$ cat src/rtl/nco_pkg.sv
// Shared definitions for the NCO sweep controller: width defaults, FSM state
// encoding and the quarter-turn phase constant for a 28-bit phase accumulator.
package nco_pkg;

  localparam int FW_DEFAULT = 28;
  localparam int DW_DEFAULT = 16;

  // 2^26: a 90 degree offset for a 28-bit phase word.
  localparam logic [27:0] PHASE_90 = 28'd67108864;

  typedef enum logic [1:0] {
    ST_IDLE = 2'd0,
    ST_UP   = 2'd1,
    ST_DOWN = 2'd2,
    ST_DONE = 2'd3
  } state_e;

endpackage

$ cat src/rtl/nco_dwell_cnt.sv
// Dwell counter: loads a hold time, counts down to zero and flags the
// terminal count. The last cycle of a dwell is the cycle where tc_o is high.
module nco_dwell_cnt #(
  parameter int DW = 16
) (
  input  logic          clk,
  input  logic          rst_n,
  input  logic          load_i,
  input  logic          en_i,
  input  logic [DW-1:0] load_val_i,
  output logic          tc_o
);

  logic [DW-1:0] cnt_q;

  // Down-counter; load wins over decrement.
  // NOTE: sequential state uses non-blocking (<=) so every flop samples pre-edge values.
  always_ff @(posedge clk or negedge rst_n) begin
    if (!rst_n) begin
      cnt_q <= '0;
    end else if (load_i) begin
      cnt_q <= load_val_i;
    end else if (en_i) begin
      cnt_q <= cnt_q - DW'(1);
    end
  end

  assign tc_o = (cnt_q == '0);

endmodule

$ cat src/rtl/nco_sweep_ctrl.sv
// Frequency sweep controller driving an NCO's frequency and phase words.
// Sawtooth sweep by default; define NCO_SWEEP_TRIANGLE_EN to add the DOWN
// state and make cfg_tri select a triangle sweep.
module nco_sweep_ctrl
  import nco_pkg::*;
#(
  parameter int FW = FW_DEFAULT,
  parameter int DW = DW_DEFAULT
) (
  input  logic          clk,
  input  logic          rst_n,
  input  logic          start,
  input  logic          abort,
  input  logic [FW-1:0] cfg_f_start,
  input  logic [FW-1:0] cfg_f_stop,
  input  logic [FW-1:0] cfg_f_step,
  input  logic [DW-1:0] cfg_dwell,
  input  logic [FW-1:0] cfg_pha,
  input  logic          cfg_repeat,
  input  logic          cfg_tri,
  output logic [FW-1:0] fre_chtr,
  output logic [FW-1:0] pha_chtr,
  output logic          busy,
  output logic          step_stb,
  output logic          done
);

  state_e        state_q;
  logic [FW-1:0] fre_q, pha_q;
  logic [FW-1:0] f_start_q, f_stop_q, f_step_q;
  logic [DW-1:0] dwell_q;
  logic          repeat_q;
  logic          busy_q, stb_q, done_q;

  logic [FW:0]   up_sum, dn_diff;
  logic          up_over, dn_under, turn_down;
  logic          sweeping, dwell_tc, dwell_end, start_ok;
  logic [DW-1:0] dwell_load_val;

  // One extra bit exposes carry/borrow so the word never wraps.
  assign up_sum   = {1'b0, fre_q} + {1'b0, f_step_q};
  assign up_over  = up_sum[FW] || (up_sum[FW-1:0] > f_stop_q);
  assign dn_diff  = {1'b0, fre_q} - {1'b0, f_step_q};
  assign dn_under = dn_diff[FW] || (dn_diff[FW-1:0] < f_start_q);

`ifdef NCO_SWEEP_TRIANGLE_EN
  logic tri_q;
  assign turn_down = tri_q;
`else
  // Sawtooth-only build: the triangle select is deliberately ignored.
  logic unused_tri;
  assign unused_tri = cfg_tri;
  assign turn_down  = 1'b0;
`endif

  assign sweeping       = (state_q == ST_UP) || (state_q == ST_DOWN);
  assign dwell_end      = sweeping && dwell_tc;
  assign start_ok       = (state_q == ST_IDLE) && start && !abort;
  assign dwell_load_val = (state_q == ST_IDLE) ? cfg_dwell : dwell_q;

  nco_dwell_cnt #(.DW(DW)) u_dwell (
    .clk        (clk),
    .rst_n      (rst_n),
    .load_i     (start_ok || dwell_end),
    .en_i       (sweeping && !dwell_tc),
    .load_val_i (dwell_load_val),
    .tc_o       (dwell_tc)
  );

  // Sweep FSM with registered outputs; abort overrides every transition.
  always_ff @(posedge clk or negedge rst_n) begin
    if (!rst_n) begin
      // NOTE: the shadow config is ordinary flops, so it is cleared by reset like all other state.
      state_q   <= ST_IDLE;
      fre_q     <= '0;
      pha_q     <= '0;
      f_start_q <= '0;
      f_stop_q  <= '0;
      f_step_q  <= '0;
      dwell_q   <= '0;
      repeat_q  <= 1'b0;
`ifdef NCO_SWEEP_TRIANGLE_EN
      tri_q     <= 1'b0;
`endif
      busy_q    <= 1'b0;
      stb_q     <= 1'b0;
      done_q    <= 1'b0;
    end else begin
      stb_q  <= 1'b0;
      done_q <= 1'b0;
      if (abort) begin
        state_q <= ST_IDLE;
        busy_q  <= 1'b0;
      end else begin
        case (state_q)
          ST_IDLE: begin
            if (start) begin
              f_start_q <= cfg_f_start;
              f_stop_q  <= cfg_f_stop;
              f_step_q  <= cfg_f_step;
              dwell_q   <= cfg_dwell;
              repeat_q  <= cfg_repeat;
`ifdef NCO_SWEEP_TRIANGLE_EN
              tri_q     <= cfg_tri;
`endif
              fre_q     <= cfg_f_start;
              pha_q     <= cfg_pha;
              busy_q    <= 1'b1;
              stb_q     <= 1'b1;
              state_q   <= ST_UP;
            end
          end
          ST_UP: begin
            // A zero step parks on f_start until aborted.
            if (dwell_end && (f_step_q != '0)) begin
              if (!up_over) begin
                fre_q <= up_sum[FW-1:0];
                stb_q <= 1'b1;
              end else if (turn_down) begin
                // Turn at the top without repeating the top frequency.
                state_q <= ST_DOWN;
                if (!dn_under) begin
                  fre_q <= dn_diff[FW-1:0];
                  stb_q <= 1'b1;
                end
              end else if (repeat_q) begin
                fre_q <= f_start_q;
                stb_q <= 1'b1;
              end else begin
                state_q <= ST_DONE;
                done_q  <= 1'b1;
              end
            end
          end
`ifdef NCO_SWEEP_TRIANGLE_EN
          ST_DOWN: begin
            if (dwell_end) begin
              if (!dn_under) begin
                fre_q <= dn_diff[FW-1:0];
                stb_q <= 1'b1;
              end else if (repeat_q) begin
                // Turn at the bottom without repeating f_start.
                state_q <= ST_UP;
                if (!up_over) begin
                  fre_q <= up_sum[FW-1:0];
                  stb_q <= 1'b1;
                end
              end else begin
                state_q <= ST_DONE;
                done_q  <= 1'b1;
              end
            end
          end
`endif
          ST_DONE: begin
            state_q <= ST_IDLE;
            busy_q  <= 1'b0;
          end
          default: begin
            state_q <= ST_IDLE;
            busy_q  <= 1'b0;
          end
        endcase
      end
    end
  end

  assign fre_chtr = fre_q;
  assign pha_chtr = pha_q;
  assign busy     = busy_q;
  assign step_stb = stb_q;
  assign done     = done_q;

endmodule

$ cat config.mk
export PLATFORM = ihp-sg13g2
export DESIGN_NAME = nco_sweep_ctrl
export DESIGN_NICKNAME = d
export VERILOG_FILES = /design/src/rtl/nco_pkg.sv /design/src/rtl/nco_dwell_cnt.sv /design/src/rtl/nco_sweep_ctrl.sv
export SDC_FILE = /design/constraint.sdc
export NUM_CORES = 1
export LEC_CHECK = 0
export BUFFER_PORTS_ARGS = -buffer_cell sg13g2_buf_2
export CORE_MARGIN = 22
export CORE_UTILIZATION = 63
export DETAILED_ROUTE_END_ITERATION = 8
export GPL_TIMING_DRIVEN = 0
export PLACE_DENSITY = 0.93
export SLEW_MARGIN = 30
export SYNTH_ARGS = -nofsm -noshare
export SYNTH_HDL_FRONTEND = slang
export SYNTH_SLANG_ARGS = --single-unit
$ cat constraint.sdc
create_clock -name clk -period 5.6 [get_ports clk]
set_clock_uncertainty 0.2 [all_clocks]
set_input_delay 0.56 -clock clk [delete_from_list [all_inputs] [get_ports clk]]
set_output_delay 0.56 -clock clk [all_outputs]
set_load 0.05 [all_outputs]
== Word level (Yosys, flattened, before mapping) ==
Cells that the tools add are included.

* Input port bits: 134
* Word-level logic and storage cells: 73
* Flip-flop bits (word level): 178
* Output and inout port bits: 59

* Eq/ne operators: 10
* $lt $le $gt $ge: 1
* Bitwise logic cells: 1
* Muxes and demuxes: 28
* Reductions and logical operators: 19
* Add/subtract/negate cells: 2

{| class="wikitable"
|+ Operators with widths
! cell !! count
|-
| 2-to-1 mux 28 bit || 4
|-
| case mux 28 bit (2 select lines) || 1
|-
| 2-to-1 mux 16 bit || 3
|-
| adder 28 x 28 -> 29 bit || 1
|-
| > comparator 28 bit || 1
|-
| nonzero test 28 bit || 1
|-
| logical NOT 16 bit || 1
|-
| subtractor 16 x 1 -> 16 bit (second input constant) || 1
|-
| 2-to-1 mux 1 bit || 12
|-
| inequality test 3 bit (second input constant) || 4
|-
| 2-to-1 mux 2 bit || 5
|-
| logical AND 1 bit || 5
|-
| AND reduction 5 bit || 1
|-
| inequality test 2 bit (second input constant) || 2
|-
| case mux 1 bit (2 select lines) || 2
|-
| case mux 2 bit (2 select lines) || 1
|-
| AND reduction 4 bit || 1
|-
| nonzero test 2 bit || 2
|-
| logical OR 1 bit || 3
|-
| inequality test 3 x 2 -> 1 bit (second input constant) || 1
|-
| AND reduction 3 bit || 1
|-
| == test 2 x 1 -> 1 bit (second input constant) || 1
|-
| == test 2 bit (second input constant) || 1
|-
| logical NOT 1 bit || 2
|-
| 4 further kinds || 4
|}

== Logic depth before layout (Yosys ltp) ==
Gate-level depths: netlist of run 1.

* Depth after elaboration: 7
* Mapped depth: 22
* Depth with buffers taken out: 15

== Modules after synthesis ==
From an unflattened synthesis of run 1, not the netlist that was laid out.

* Cells, all modules: 1,229
* Area, all modules: 20,478.0 µm²

{| class="wikitable"
|+ By module, submodules not included
! module !! seq. area each (µm²) !! times used !! cells an instance !! area an instance (µm²)
|-
| nco_sweep_ctrl || 7,936.2 || 1 || 1,121 || 18,783.3
|-
| nco_dwell_cnt || 783.8 || 1 || 108 || 1,694.6
|}

== Least setup slack after synthesis of run 1 ==
Ideal clock, no wire load.

* Path type: reg-to-reg
* Start point: register fre_q[0] (netlist: fre_chtr[0])
* End point: register fre_q[3] (netlist: fre_chtr[3])
* Data arrival time: 2,795 ps
* Stages on the path, launching flop included: 22
* Path buffers: 6
* Setup time: 124 ps
* Clock period less this slack: 3,119 ps
* Slack: 2,481 ps
* Required time: 5,276 ps
* Path through: dfrbpq_1 buf_4 a22oi_1 or4_1 buf_2 a21oi_1 a221oi_1 buf_2 buf_2 o21ai_1 xnor2_1 a22oi_1 and4_1 a22oi_1 a21o_1 a221oi_1 or3_1 buf_1 buf_2 and4_1 a221oi_1 mux2_1

* Word-level cells in the longest chain between the ends: 6
* Elaborated cells between the ends (all ways): 8
* Those cells by class: 1 x add/sub; 1 x order compare; 1 x eq/ne; 3 x mux; 2 x reduce/logical

{| class="wikitable"
|+ RTL lines
! element !! line !! source
|-
| from (decl) || nco_sweep_ctrl.sv:29 || <nowiki>logic [FW-1:0] fre_q, pha_q;</nowiki>
|-
| from (signal assigned) || nco_sweep_ctrl.sv:106 || <nowiki>fre_q <= cfg_f_start;</nowiki>
|-
| from (signal assigned) || nco_sweep_ctrl.sv:117 || <nowiki>fre_q <= up_sum[FW-1:0];</nowiki>
|-
| from (signal assigned) || nco_sweep_ctrl.sv:123 || <nowiki>fre_q <= dn_diff[FW-1:0];</nowiki>
|-
| adder 28 x 28 -> 29 bit (*) || nco_sweep_ctrl.sv:41 || <nowiki>assign up_sum = {1'b0, fre_q} + {1'b0, f_step_q};</nowiki>
|-
| > comparator 28 bit || nco_sweep_ctrl.sv:42 || <nowiki>assign up_over = up_sum[FW] || (up_sum[FW-1:0] > f_stop_q);</nowiki>
|-
| logical OR 1 bit || nco_sweep_ctrl.sv:42 ||
|-
| 2-to-1 mux 28 bit || nco_sweep_ctrl.sv:116 || <nowiki>if (!up_over) begin</nowiki>
|-
| 2-to-1 mux 28 bit || nco_sweep_ctrl.sv:115 || <nowiki>if (dwell_end && (f_step_q != '0)) begin</nowiki>
|-
| case mux 28 bit (2 select lines) || nco_sweep_ctrl.sv:95 || <nowiki>case (state_q)</nowiki>
|}

Every way passes the cells marked *; elsewhere a longest branch is shown, timed or not. The select of a mux whose other input is x is not followed.
A chain may end at the register's enable or synchronous reset.

== Final worst setup path of run 1 ==
* Start point: register f_step_q[7]
* End point: register fre_q[4] (netlist: fre_chtr[4])

* Word-level cells in the longest chain between the ends: 6
* Elaborated cells between the ends (all ways): 11
* Those cells by class: 1 x add/sub; 1 x order compare; 2 x eq/ne; 3 x mux; 4 x reduce/logical

{| class="wikitable"
|+ RTL lines
! element !! line !! source
|-
| from (decl) || nco_sweep_ctrl.sv:30 || <nowiki>logic [FW-1:0] f_start_q, f_stop_q, f_step_q;</nowiki>
|-
| from (signal assigned) || nco_sweep_ctrl.sv:100 || <nowiki>f_step_q <= cfg_f_step;</nowiki>
|-
| adder 28 x 28 -> 29 bit || nco_sweep_ctrl.sv:41 ||
|-
| > comparator 28 bit || nco_sweep_ctrl.sv:42 ||
|-
| logical OR 1 bit || nco_sweep_ctrl.sv:42 ||
|-
| 2-to-1 mux 28 bit || nco_sweep_ctrl.sv:116 ||
|-
| 2-to-1 mux 28 bit || nco_sweep_ctrl.sv:115 ||
|-
| case mux 28 bit (2 select lines) || nco_sweep_ctrl.sv:95 ||
|}

Several ways; a longest one is shown, not always the timed one. The select of a mux whose other input is x is not followed.

==> metrics.txt, run 1 <==
status finished, violations left; failing checks fanout limit; total CTS buffers a little under 50; syn avg cell area 15.7 um2; footprint of the multi-input gates between 0.01 and 0.015 mm2; drt drc 0; diodes inserted 0; Reg2Reg Setup Slack between 1000 and 1500 ps; hold depth 2; path depth of the worst reg2reg path 24; Hold Fails Final Rpt 0; Worst Hold Class reg2reg; DP HPWL 45300 um; remaining antenna violation count 0; share of layout cells above drive strength 1 17.9%; Clock Latency Late Sink 370 ps; Startpoint Class register; max-fanout violation count 1; wl on Metal2 26500 um; Final GP Congestion about 0.6; Synth Instances roughly 1400; Nets roughly 1800; Post-synth top flop dfrbpq_1; top cells by area, synth dfrbpq_1, mux2_1, o21ai_1; number of fill cells 1362; CTS Hold Bufs 0; initial antenna violation count 0; number of global-route vias before repair around 12000; Core Area roughly 0.033 mm2; port buffer count between 150 and 200; Setup Fix Bufs, Post-CTS 0; routed wl Metal3 approximately 24000 um; initial core utilization a little under two thirds; pin count of the biggest net entering global routing 17; type of the worst setup path reg2reg; FMAX between 0.2 and 0.25 GHz; Metal4 wire length between 5000 and 6000 um; GRT Overall Usage between 10% and 20%; relative slew slack between 80% and 90%; Tapcells 0; area leader, netlist dfrbpq_1; top-count cell post-synth dfrbpq_1; Cell Area, Synth roughly 0.021 mm2; r2r endpoint fre_chtr[4]; H-tree lvl count 5; hold path startpoint u_dwell.cnt_q[6]; clock transition at the registers of the reported paths around 30 ps; Max FO, Critical Path 8; GRT overflow 0; #FFs+latches synth roughly 180; Worst EP arrival approximately 4600 ps; Top Ports 193; fin. max-slew vios 0; Register Area 0.00872 mm2; worst hold endpoint u_dwell.cnt_q[6]; full die area approximately 0.052 mm2; Mapped Nets about 1500; Detailed Routing Iterations Pass 1 5; final worst path period share 81.9%; Die Span X about 230 um; first-pass GRT wire length about 85000 um; pwr/cell area between 200 and 300 mW/mm2; clock tree buffer depth 3; Root Driver buf_8; Avg WL per Cell around 33 um; TNS Setup 0 ps; Setup crit end kind register; RSZ-0062 raised after global routing false; Vert. Die Dim approximately 230 um; synth cell count leaders dfrbpq_1, o21ai_1, mux2_1, nor2_1, nand2_1; vias per cell slightly above 7; Hold WS between 80 and 90 ps; worst vdd ir approximately 6500 uV; Max-Cap Viols 0; worst path required time 5630 ps; final wirelength ~57000 um; Vias between 10000 and 15000; area delta synth->final 19.0%; Syn. warnings 1; Site Rows 48; CTS resizes 0; DRT iter0 DRCs roughly 1200; Critical R2R Launch f_step_q[7]; Final min period between 4000 and 5000 ps; CTS tree done; Yosys top cell area share about two fifths; count of different cell masters after synthesis 34; setup violators final 0; clk sinks between 150 and 200; post-synthesis sequential area ratio around two fifths; Lkg Pwr roughly 0.7 uW; worst-margin pin slew between 400 and 500 ps
## worst max-delay path, cell delays in order, from the launching register on
cell and delay [ps]:
dfrbpq_1 170, buf_2 80, buf_1 170, xnor2_1 210, nor2_1 110, and3_1 110, a221oi_1 170, buf_2 170
buf_2 120, buf_1 190, xnor2_1 270, a22oi_1 140, and4_1 120, a221oi_1 170, o21ai_1 140, a21o_1 150
a221oi_1 350, nor4_2 210, nor4_2 230, buf_8 130, buf_1 260, buf_8 160, buf_1 230, nor2_1 80
a21oi_1 100
## final cells by class
cell class / instances / area share, %
clock inverters: 14 / 0.301
repair buffers: 290 / 9.70
multi-input cells: 995 / 43.9
plain buffers: 125 / 4.43
clock buffers: 49 / 5.95
inverters: 56 / 1.21
flip-flops and latches: 178 / 34.5
## sequential cells by signal, indices dropped and copies added (netlist names)
name and cells:
state_q 2, busy 1, step_stb 1, f_stop_q 28
dwell_q 16, f_start_q 28, done 1, fre_chtr 28
u_dwell.cnt_q 16, pha_chtr 28, f_step_q 28, repeat_q 1
## power by group
| part | internal (uW) | switching (uW) |
|---|---|---|
| Sequential | 2110 | 149 |
| Combinational | 1120 | 1950 |
| Clock | 855 | 427 |
| Total | 4080 | 2520 |
## logic make-up (layout without fill, tap and decap cells)
logic type | Yosys count | count (layout) | share of synthesized area, %
and+or+nand+nor | 479 | 479 | 21.0
AOI/OAI and AO/OA | 322 | 322 | 16.0
buffers and inverters | 181 | 534 | 6.70
DFF | 178 | 178 | 41.0
muxes | 116 | 116 | 9.91
xor gates and xnor gates | 78 | 78 | 5.33
## worst max-delay path by stage
stage                 startpoint           end  slack [ps]  cells past startpoint
global placement     fre_chtr[6]  fre_chtr[11]        1910                     17
finish               f_step_q[7]   fre_chtr[4]        1010                     24
detailed placement   f_step_q[7]   fre_chtr[4]        1240                     24
global route        fre_chtr[16]   fre_chtr[4]         820                     23
CTS                  f_step_q[7]   fre_chtr[4]        1160                     24
floorplan            fre_chtr[0]   fre_chtr[3]        2480                     21
## cells in the final DEF, fill, tap and decap left out, types with 25 or more instances in the layout
cell type,instances
a21o_1,43
a21oi_1,73
a221oi_1,49
a22oi_1,25
and2_1,26
and3_1,31
buf_1,173
buf_2,225
buf_8,36
dfrbpq_1,178
inv_1,70
mux2_1,116
nand2_1,90
nand3_1,42
nor2_1,107
nor3_1,37
nor4_1,33
o21ai_1,130
xnor2_1,50
xor2_1,28
## routing by layer
layer	track usage, %	vias to the layer above	share of wire, %
Metal3	21.5	862	43
Metal5	0	-	0.34
Metal1	-	5649	-
Metal2	36.2	5620	47
Metal4	1.27	24	10
## metrics by stage
stage | util (%) | total power, uW | area, um2 | worst slack, ps | std cells
global placement | 69.1 | 5010 | 23000 | 1910 | 1545
floorplan | - | 4340 | 21200 | 2480 | 1354
detailed placement | 71.2 | 5190 | 23700 | 1240 | 1644
global route | 76.0 | 6860 | 25300 | 816 | 1707
CTS | 76.0 | 6500 | 25300 | 1160 | 1707
finish | 76.0 | 6600 | 25300 | 1010 | 1707
Note: power is estimated with default switching activity, not from simulation.
==> run 2, diff against run 1 <==
CORE_UTILIZATION = 59   (was 63)
PLACE_DENSITY = 0.88   (was 0.93)
clock period = 4.71 ns   (was 5.6 ns; I/O delays follow)
==> metrics.txt, run 2 (synthesized netlist as in run 1, its figures left out) <==
Metal3 usage 20.7% (-0.81 points); wl on Metal2 26400 um (-0.53%); vias per cell 7.11 (-0.15%); worst path required time 4740 ps (-890 ps); Final min period 4440 ps (-145 ps); Comb power frac 46.4% (about the same); Max-Cap Viols 0 (unchanged); Nets 1836 (+0.38%); RSZ-0062 raised after global routing false; path depth of the worst reg2reg path 22 (-8.3%); Worst Hold Class in2reg; share of layout cells above drive strength 1 18.0% (+0.043 points); Total Power 7850 uW (+19%); clk sinks 178 (unchanged); FMAX 0.225 GHz (+3.3%); Root Driver buf_8; Metal4 usage 1.21% (-0.058 points); DP HPWL 45800 um (+0.95%); Lkg Pwr 0.843 uW (+20%); commonest non-fill, non-tap cell in the layout buf_2; most used routing layer Metal2; Seq pwr share 34.2% (about the same); Slowest cell on crit path a221oi_1; Metal4 wire length 5730 um (-1.5%); Startpoint Class register; GRT Overall Usage 13.6% (-0.71 points); Critical R2R Launch fre_chtr[16]; routed wl Metal3 24800 um (+1.7%); diodes inserted 0 (unchanged); Register Area 0.00872 mm2 (unchanged); Site Rows 50 (+4.2%); max-fanout violation count 1 (unchanged); initial core utilization 59.3% (-4.6 points); Detailed Routing Iterations Pass 1 5 (unchanged); clock transition at the registers of the reported paths 30 ps (about the same); GRT overflow 0 (unchanged); CTS resizes 0 (unchanged); Vert. Die Dim 234 um (+2.7%); first-pass GRT wire length 85200 um (+0.48%); r2r endpoint fre_chtr[4]; DRT iter0 DRCs 1177 (-3.2%); drt drc 0 (unchanged); H-tree lvl count 5 (unchanged); net switching power 2980 uW (+18%); Final GP Congestion 0.593 (+0.32%); footprint of the multi-input gates 0.0111 mm2 (unchanged); final worst path period share 94.3% (+12 points); worst vdd ir 17700 uV (+170%); Die Span X 234 um (+2.7%); total CTS buffers 49 (unchanged); TNS Setup 0 ps (unchanged); failing checks fanout limit; hold depth 3 (+1); sw frac 38.0% (-0.22 points); Crit path top cell by count buf_1; DP Worst Slack 295 ps (-943 ps); Worst EP arrival 4470 ps (-150 ps); status finished, violations left; pwr/cell area 310 mW/mm2 (+19%); Core Area 0.0358 mm2 (+7.7%); Reg2Reg Setup Slack 270 ps (-740 ps); Vias 12187 (+0.26%); setup violators final 0 (unchanged); CTS tree done; Hold Fails Final Rpt 0 (unchanged); pin count of the biggest net entering global routing 17 (unchanged); Avg WL per Cell 33.4 um (+0.14%); Tapcells 0 (unchanged); Metal2 Use GR 33.8% (-2.4 points); CP cell instances buf_2, buf_1, xor2_1, buf_2, buf_1, nand4_1, a221oi_1, nor3_1, o21ai_1, xnor2_1, a22oi_1, and4_1, a22oi_1, a21o_1, a221oi_1, nor4_2, nor4_2, buf_8, buf_1, buf_4, buf_1, a21oi_1; fin. max-slew vios 0 (unchanged); hold path startpoint cfg_f_stop[19]; worst hold endpoint f_stop_q[19]; Max FO, Critical Path 8 (unchanged); type of the worst setup path reg2reg; Top Ports 193 (unchanged); Slowest Stage Delay on Critical Path 340 ps (about the same); Setup WS post-layout 270 ps (-745 ps); design internal power 4870 uW (+19%); Setup crit end kind register; number of fill cells 1641 (+20%); worst-margin pin slew 447 ps (+2.98 ps); Clock Power Share 19.4% (about the same); initial antenna violation count 0 (unchanged); port buffer count 191 (unchanged); most frequent cells in the layout buf_2, buf_1, dfrbpq_1; final core utilization 70.7% (-5.3 points); remaining antenna violation count 0 (unchanged); relative slew slack 82.2% (-0.12 points); Setup Fix Bufs, Post-CTS 0 (unchanged); Clock Latency Late Sink 380 ps (about the same); area delta synth->final 19.2%; full die area 0.0546 mm2 (+5.5%); final wirelength 57200 um (+0.55%); number of global-route vias before repair 11713 (+0.21%); CTS Hold Bufs 0 (unchanged); clock tree buffer depth 3 (unchanged)
-- run 2: worst max path at each step --
stage / from / to / cells after the start
after floorplan: fre_chtr[0] / fre_chtr[3] / 21
after global placement: fre_chtr[0] / fre_chtr[13] / 18
after detailed placement: f_step_q[7] / fre_chtr[4] / 23
after CTS: f_step_q[7] / fre_chtr[4] / 23
after global routing: fre_chtr[16] / fre_chtr[4] / 22
final: fre_chtr[16] / fre_chtr[4] / 22
-- run 2: cell type report --
cell class              count  area share [%]
multi-input cells         995            43.8
flip-flops and latches    178            34.4
repair buffers            297            9.89
clock buffers              49            5.94
plain buffers             125            4.42
inverters                  56            1.20
clock inverters            14           0.301
-- run 2: metal layers --
layer   up-vias  part of all wire [%]
Metal5        -                  0.58
Metal4       22                    10
Metal3      832                    43
Metal2     5664                    46
Metal1     5669                     -
-- run 2: stage by stage --
stage | instance area, um2 | std cells | hold WS [ps]
final | 25300 | 1714 | 50.8
after global routing | 25300 | 1714 | 22.9
after CTS | 25300 | 1708 | 29.0
after detailed placement | 23700 | 1645 | 81.6
after global placement | 23000 | 1545 | 73.4
after floorplan | 21200 | 1354 | 59.6
-- run 2: worst max-delay path, delay by kind of cell (launching register included) --
| family | cells | cell delay [ps] |
|---|---|---|
| AOI/OAI and AO/OA | 7 | 1230 |
| xor gates and xnor gates | 2 | 360 |
| buffers and inverters | 8 | 1320 |
| DFF | 1 | 180 |
| and+or+nand+nor | 5 | 980 |
-- run 2: power groups by stage --
| stage | Sequential [uW] | Combinational (uW) | Clock [uW] |
|---|---|---|---|
| after floorplan | 2900 | 2250 | 0 |
| after global placement | 2690 | 3290 | 0 |
| after detailed placement | 2690 | 3480 | 0 |
| after CTS | 2680 | 3520 | 1530 |
| after global routing | 2710 | 3880 | 1600 |
| final | 2680 | 3640 | 1530 |
==> run 3, diff against run 2 <==
clock period = 5.1 ns   (was 4.71 ns; I/O delays follow)
==> metrics.txt, run 3 (synthesized netlist as in run 1, its figures left out) <==
Hold WS 86.0 ps (+35.2 ps); Worst EP arrival 4570 ps (+100 ps); relative slew slack 82.3% (+0.12 points); initial core utilization 59.3% (unchanged); most frequent cells in the layout buf_2, dfrbpq_1, buf_1; max-fanout violation count 1 (unchanged); Site Rows 50 (unchanged); vias per cell 7.09 (-0.28%); GRT Overall Usage 13.6% (unchanged); Hold Fails Final Rpt 0 (unchanged); Setup crit end kind register; CTS resizes 0 (unchanged); diodes inserted 0 (unchanged); Top Ports 193 (unchanged); Root Driver buf_8; commonest non-fill, non-tap cell in the layout buf_2; share of layout cells above drive strength 1 17.9% (-0.054 points); remaining antenna violation count 0 (unchanged); Nets 1830 (-0.33%); DP Area 0.0237 mm2 (unchanged); Die Span X 234 um (unchanged); final worst path period share 88.9% (-5.4 points); Slowest cell on crit path a221oi_1; H-tree lvl count 5 (unchanged); type of the worst setup path reg2reg; clock tree buffer depth 3 (unchanged); area delta synth->final 19.0%; Setup Fix Bufs, Post-CTS 0 (unchanged); FMAX 0.221 GHz (-2.1%); Metal2 Use GR 33.8% (unchanged); fin area 0.0253 mm2 (-0.19%); first-pass GRT wire length 85200 um (unchanged); full die area 0.0546 mm2 (unchanged); pwr/cell area 285 mW/mm2 (-8.0%); most used routing layer Metal2; routed wl Metal3 24600 um (-0.58%); total CTS buffers 49 (unchanged); Metal4 usage 1.21% (unchanged); Clock Latency Late Sink 380 ps (about the same); Comb power frac 46.1% (-0.3 points); GRT overflow 0 (unchanged); Vias 12110 (-0.63%); Detailed Routing Iterations Pass 1 5 (unchanged); Startpoint Class register; Crit path top cell by count buf_1; worst-margin pin slew 444 ps (-2.96 ps); net switching power 2740 uW (-8.3%); CTS Hold Bufs 0 (unchanged); Slowest Stage Delay on Critical Path 370 ps (+30 ps); port buffer count 191 (unchanged); TNS Setup 0 ps (unchanged); sw frac 37.9% (-0.062 points); RSZ-0062 raised after global routing false; DP HPWL 45800 um (unchanged); failing checks fanout limit; Max FO, Critical Path 8 (unchanged); Worst Hold Class reg2reg; Metal3 usage 20.7% (unchanged); number of global-route vias before repair 11713 (unchanged); Max-Cap Viols 0 (unchanged); CP cell instances buf_2, buf_1, nor2_1, nor3_1, and2_1, a221oi_1, buf_4, buf_1, o21ai_1, a21oi_2, xor2_1, xnor2_1, nor4_1, nand3_1, nand4_1, nor4_2, nor4_2, buf_8, buf_1, buf_8, buf_1, nor2_1, a21oi_1; Core Area 0.0358 mm2 (unchanged); fin. max-slew vios 0 (unchanged); Lkg Pwr 0.847 uW (+0.42%); setup violators final 0 (unchanged); status finished, violations left; drt drc 0 (unchanged); worst path required time 5140 ps (+400 ps); Final GP Congestion 0.593 (unchanged); Seq pwr share 34.3% (about the same); initial antenna violation count 0 (unchanged); Avg WL per Cell 33.4 um (about the same); Final min period 4530 ps (+94.6 ps); clock transition at the registers of the reported paths 30 ps (about the same); pin count of the biggest net entering global routing 17 (unchanged); Metal4 wire length 5820 um (+1.6%); design internal power 4480 uW (-8.0%); Tapcells 0 (unchanged); Clock Power Share 19.5% (about the same); Vert. Die Dim 234 um (unchanged); final wirelength 57000 um (-0.38%); CTS tree done; wl on Metal2 26200 um (-0.74%); worst vdd ir 16500 uV (-7.1%); clk sinks 178 (unchanged); DRT iter0 DRCs 1217 (+3.4%)
## run 3: path summary, 6_finish.rpt
check                      slack (ps)  cells after the start           end        start
max                               570                     23   fre_chtr[4]  f_step_q[7]
min                                90                      2          busy         busy
max reg2reg                       570                     23   fre_chtr[4]  f_step_q[7]
min reg2reg                        90                      2          busy         busy
max in group asynchronous        3490                      6  pha_chtr[10]        rst_n
min in group asynchronous         410                      2  fre_chtr[15]        rst_n
## run 3: area by class of cell
class,instances,area [um2]
multi-input combinational,995,11100
fill,1640,10600
sequential,178,8720
timing repair buffer,291,2460
clock buffer,49,1500
buffer,125,1120
inverter,56,305
clock inverter,14,76.2
## run 3: metal layers
layer	up-vias	part of all wire [%]
Metal3	825	43
Metal1	5653	-
Metal2	5596	46
Metal5	-	0.64
Metal4	36	10
## run 3: power by group through the flow
stage | Combinational (uW) | Sequential (uW) | Clock, uW
after floorplan | 2080 | 2680 | 0
after global placement | 3030 | 2490 | 0
after detailed placement | 3220 | 2480 | 0
after CTS | 3250 | 2470 | 1410
after global routing | 3560 | 2500 | 1480
final | 3330 | 2480 | 1410
## run 3: per-stage QoR
stage	util (%)	total power [uW]	cells	setup WS, ps
floorplan	-	4760	1354	1980
global placement	64.1	5520	1545	1380
detailed placement	66.1	5700	1645	685
CTS	70.6	7140	1708	648
global route	70.6	7540	1708	302
finish	70.6	7210	1708	565
## run 3: worst max-delay path, delay by kind of cell, from the launching register on
kind                   cells  cell delay, ps
flip-flops                 1             160
buffers and inverters      8            1390
AO/OA/AOI/OAI              4             760
AND/OR/NAND/NOR            9            1500
XOR/XNOR                   2             360
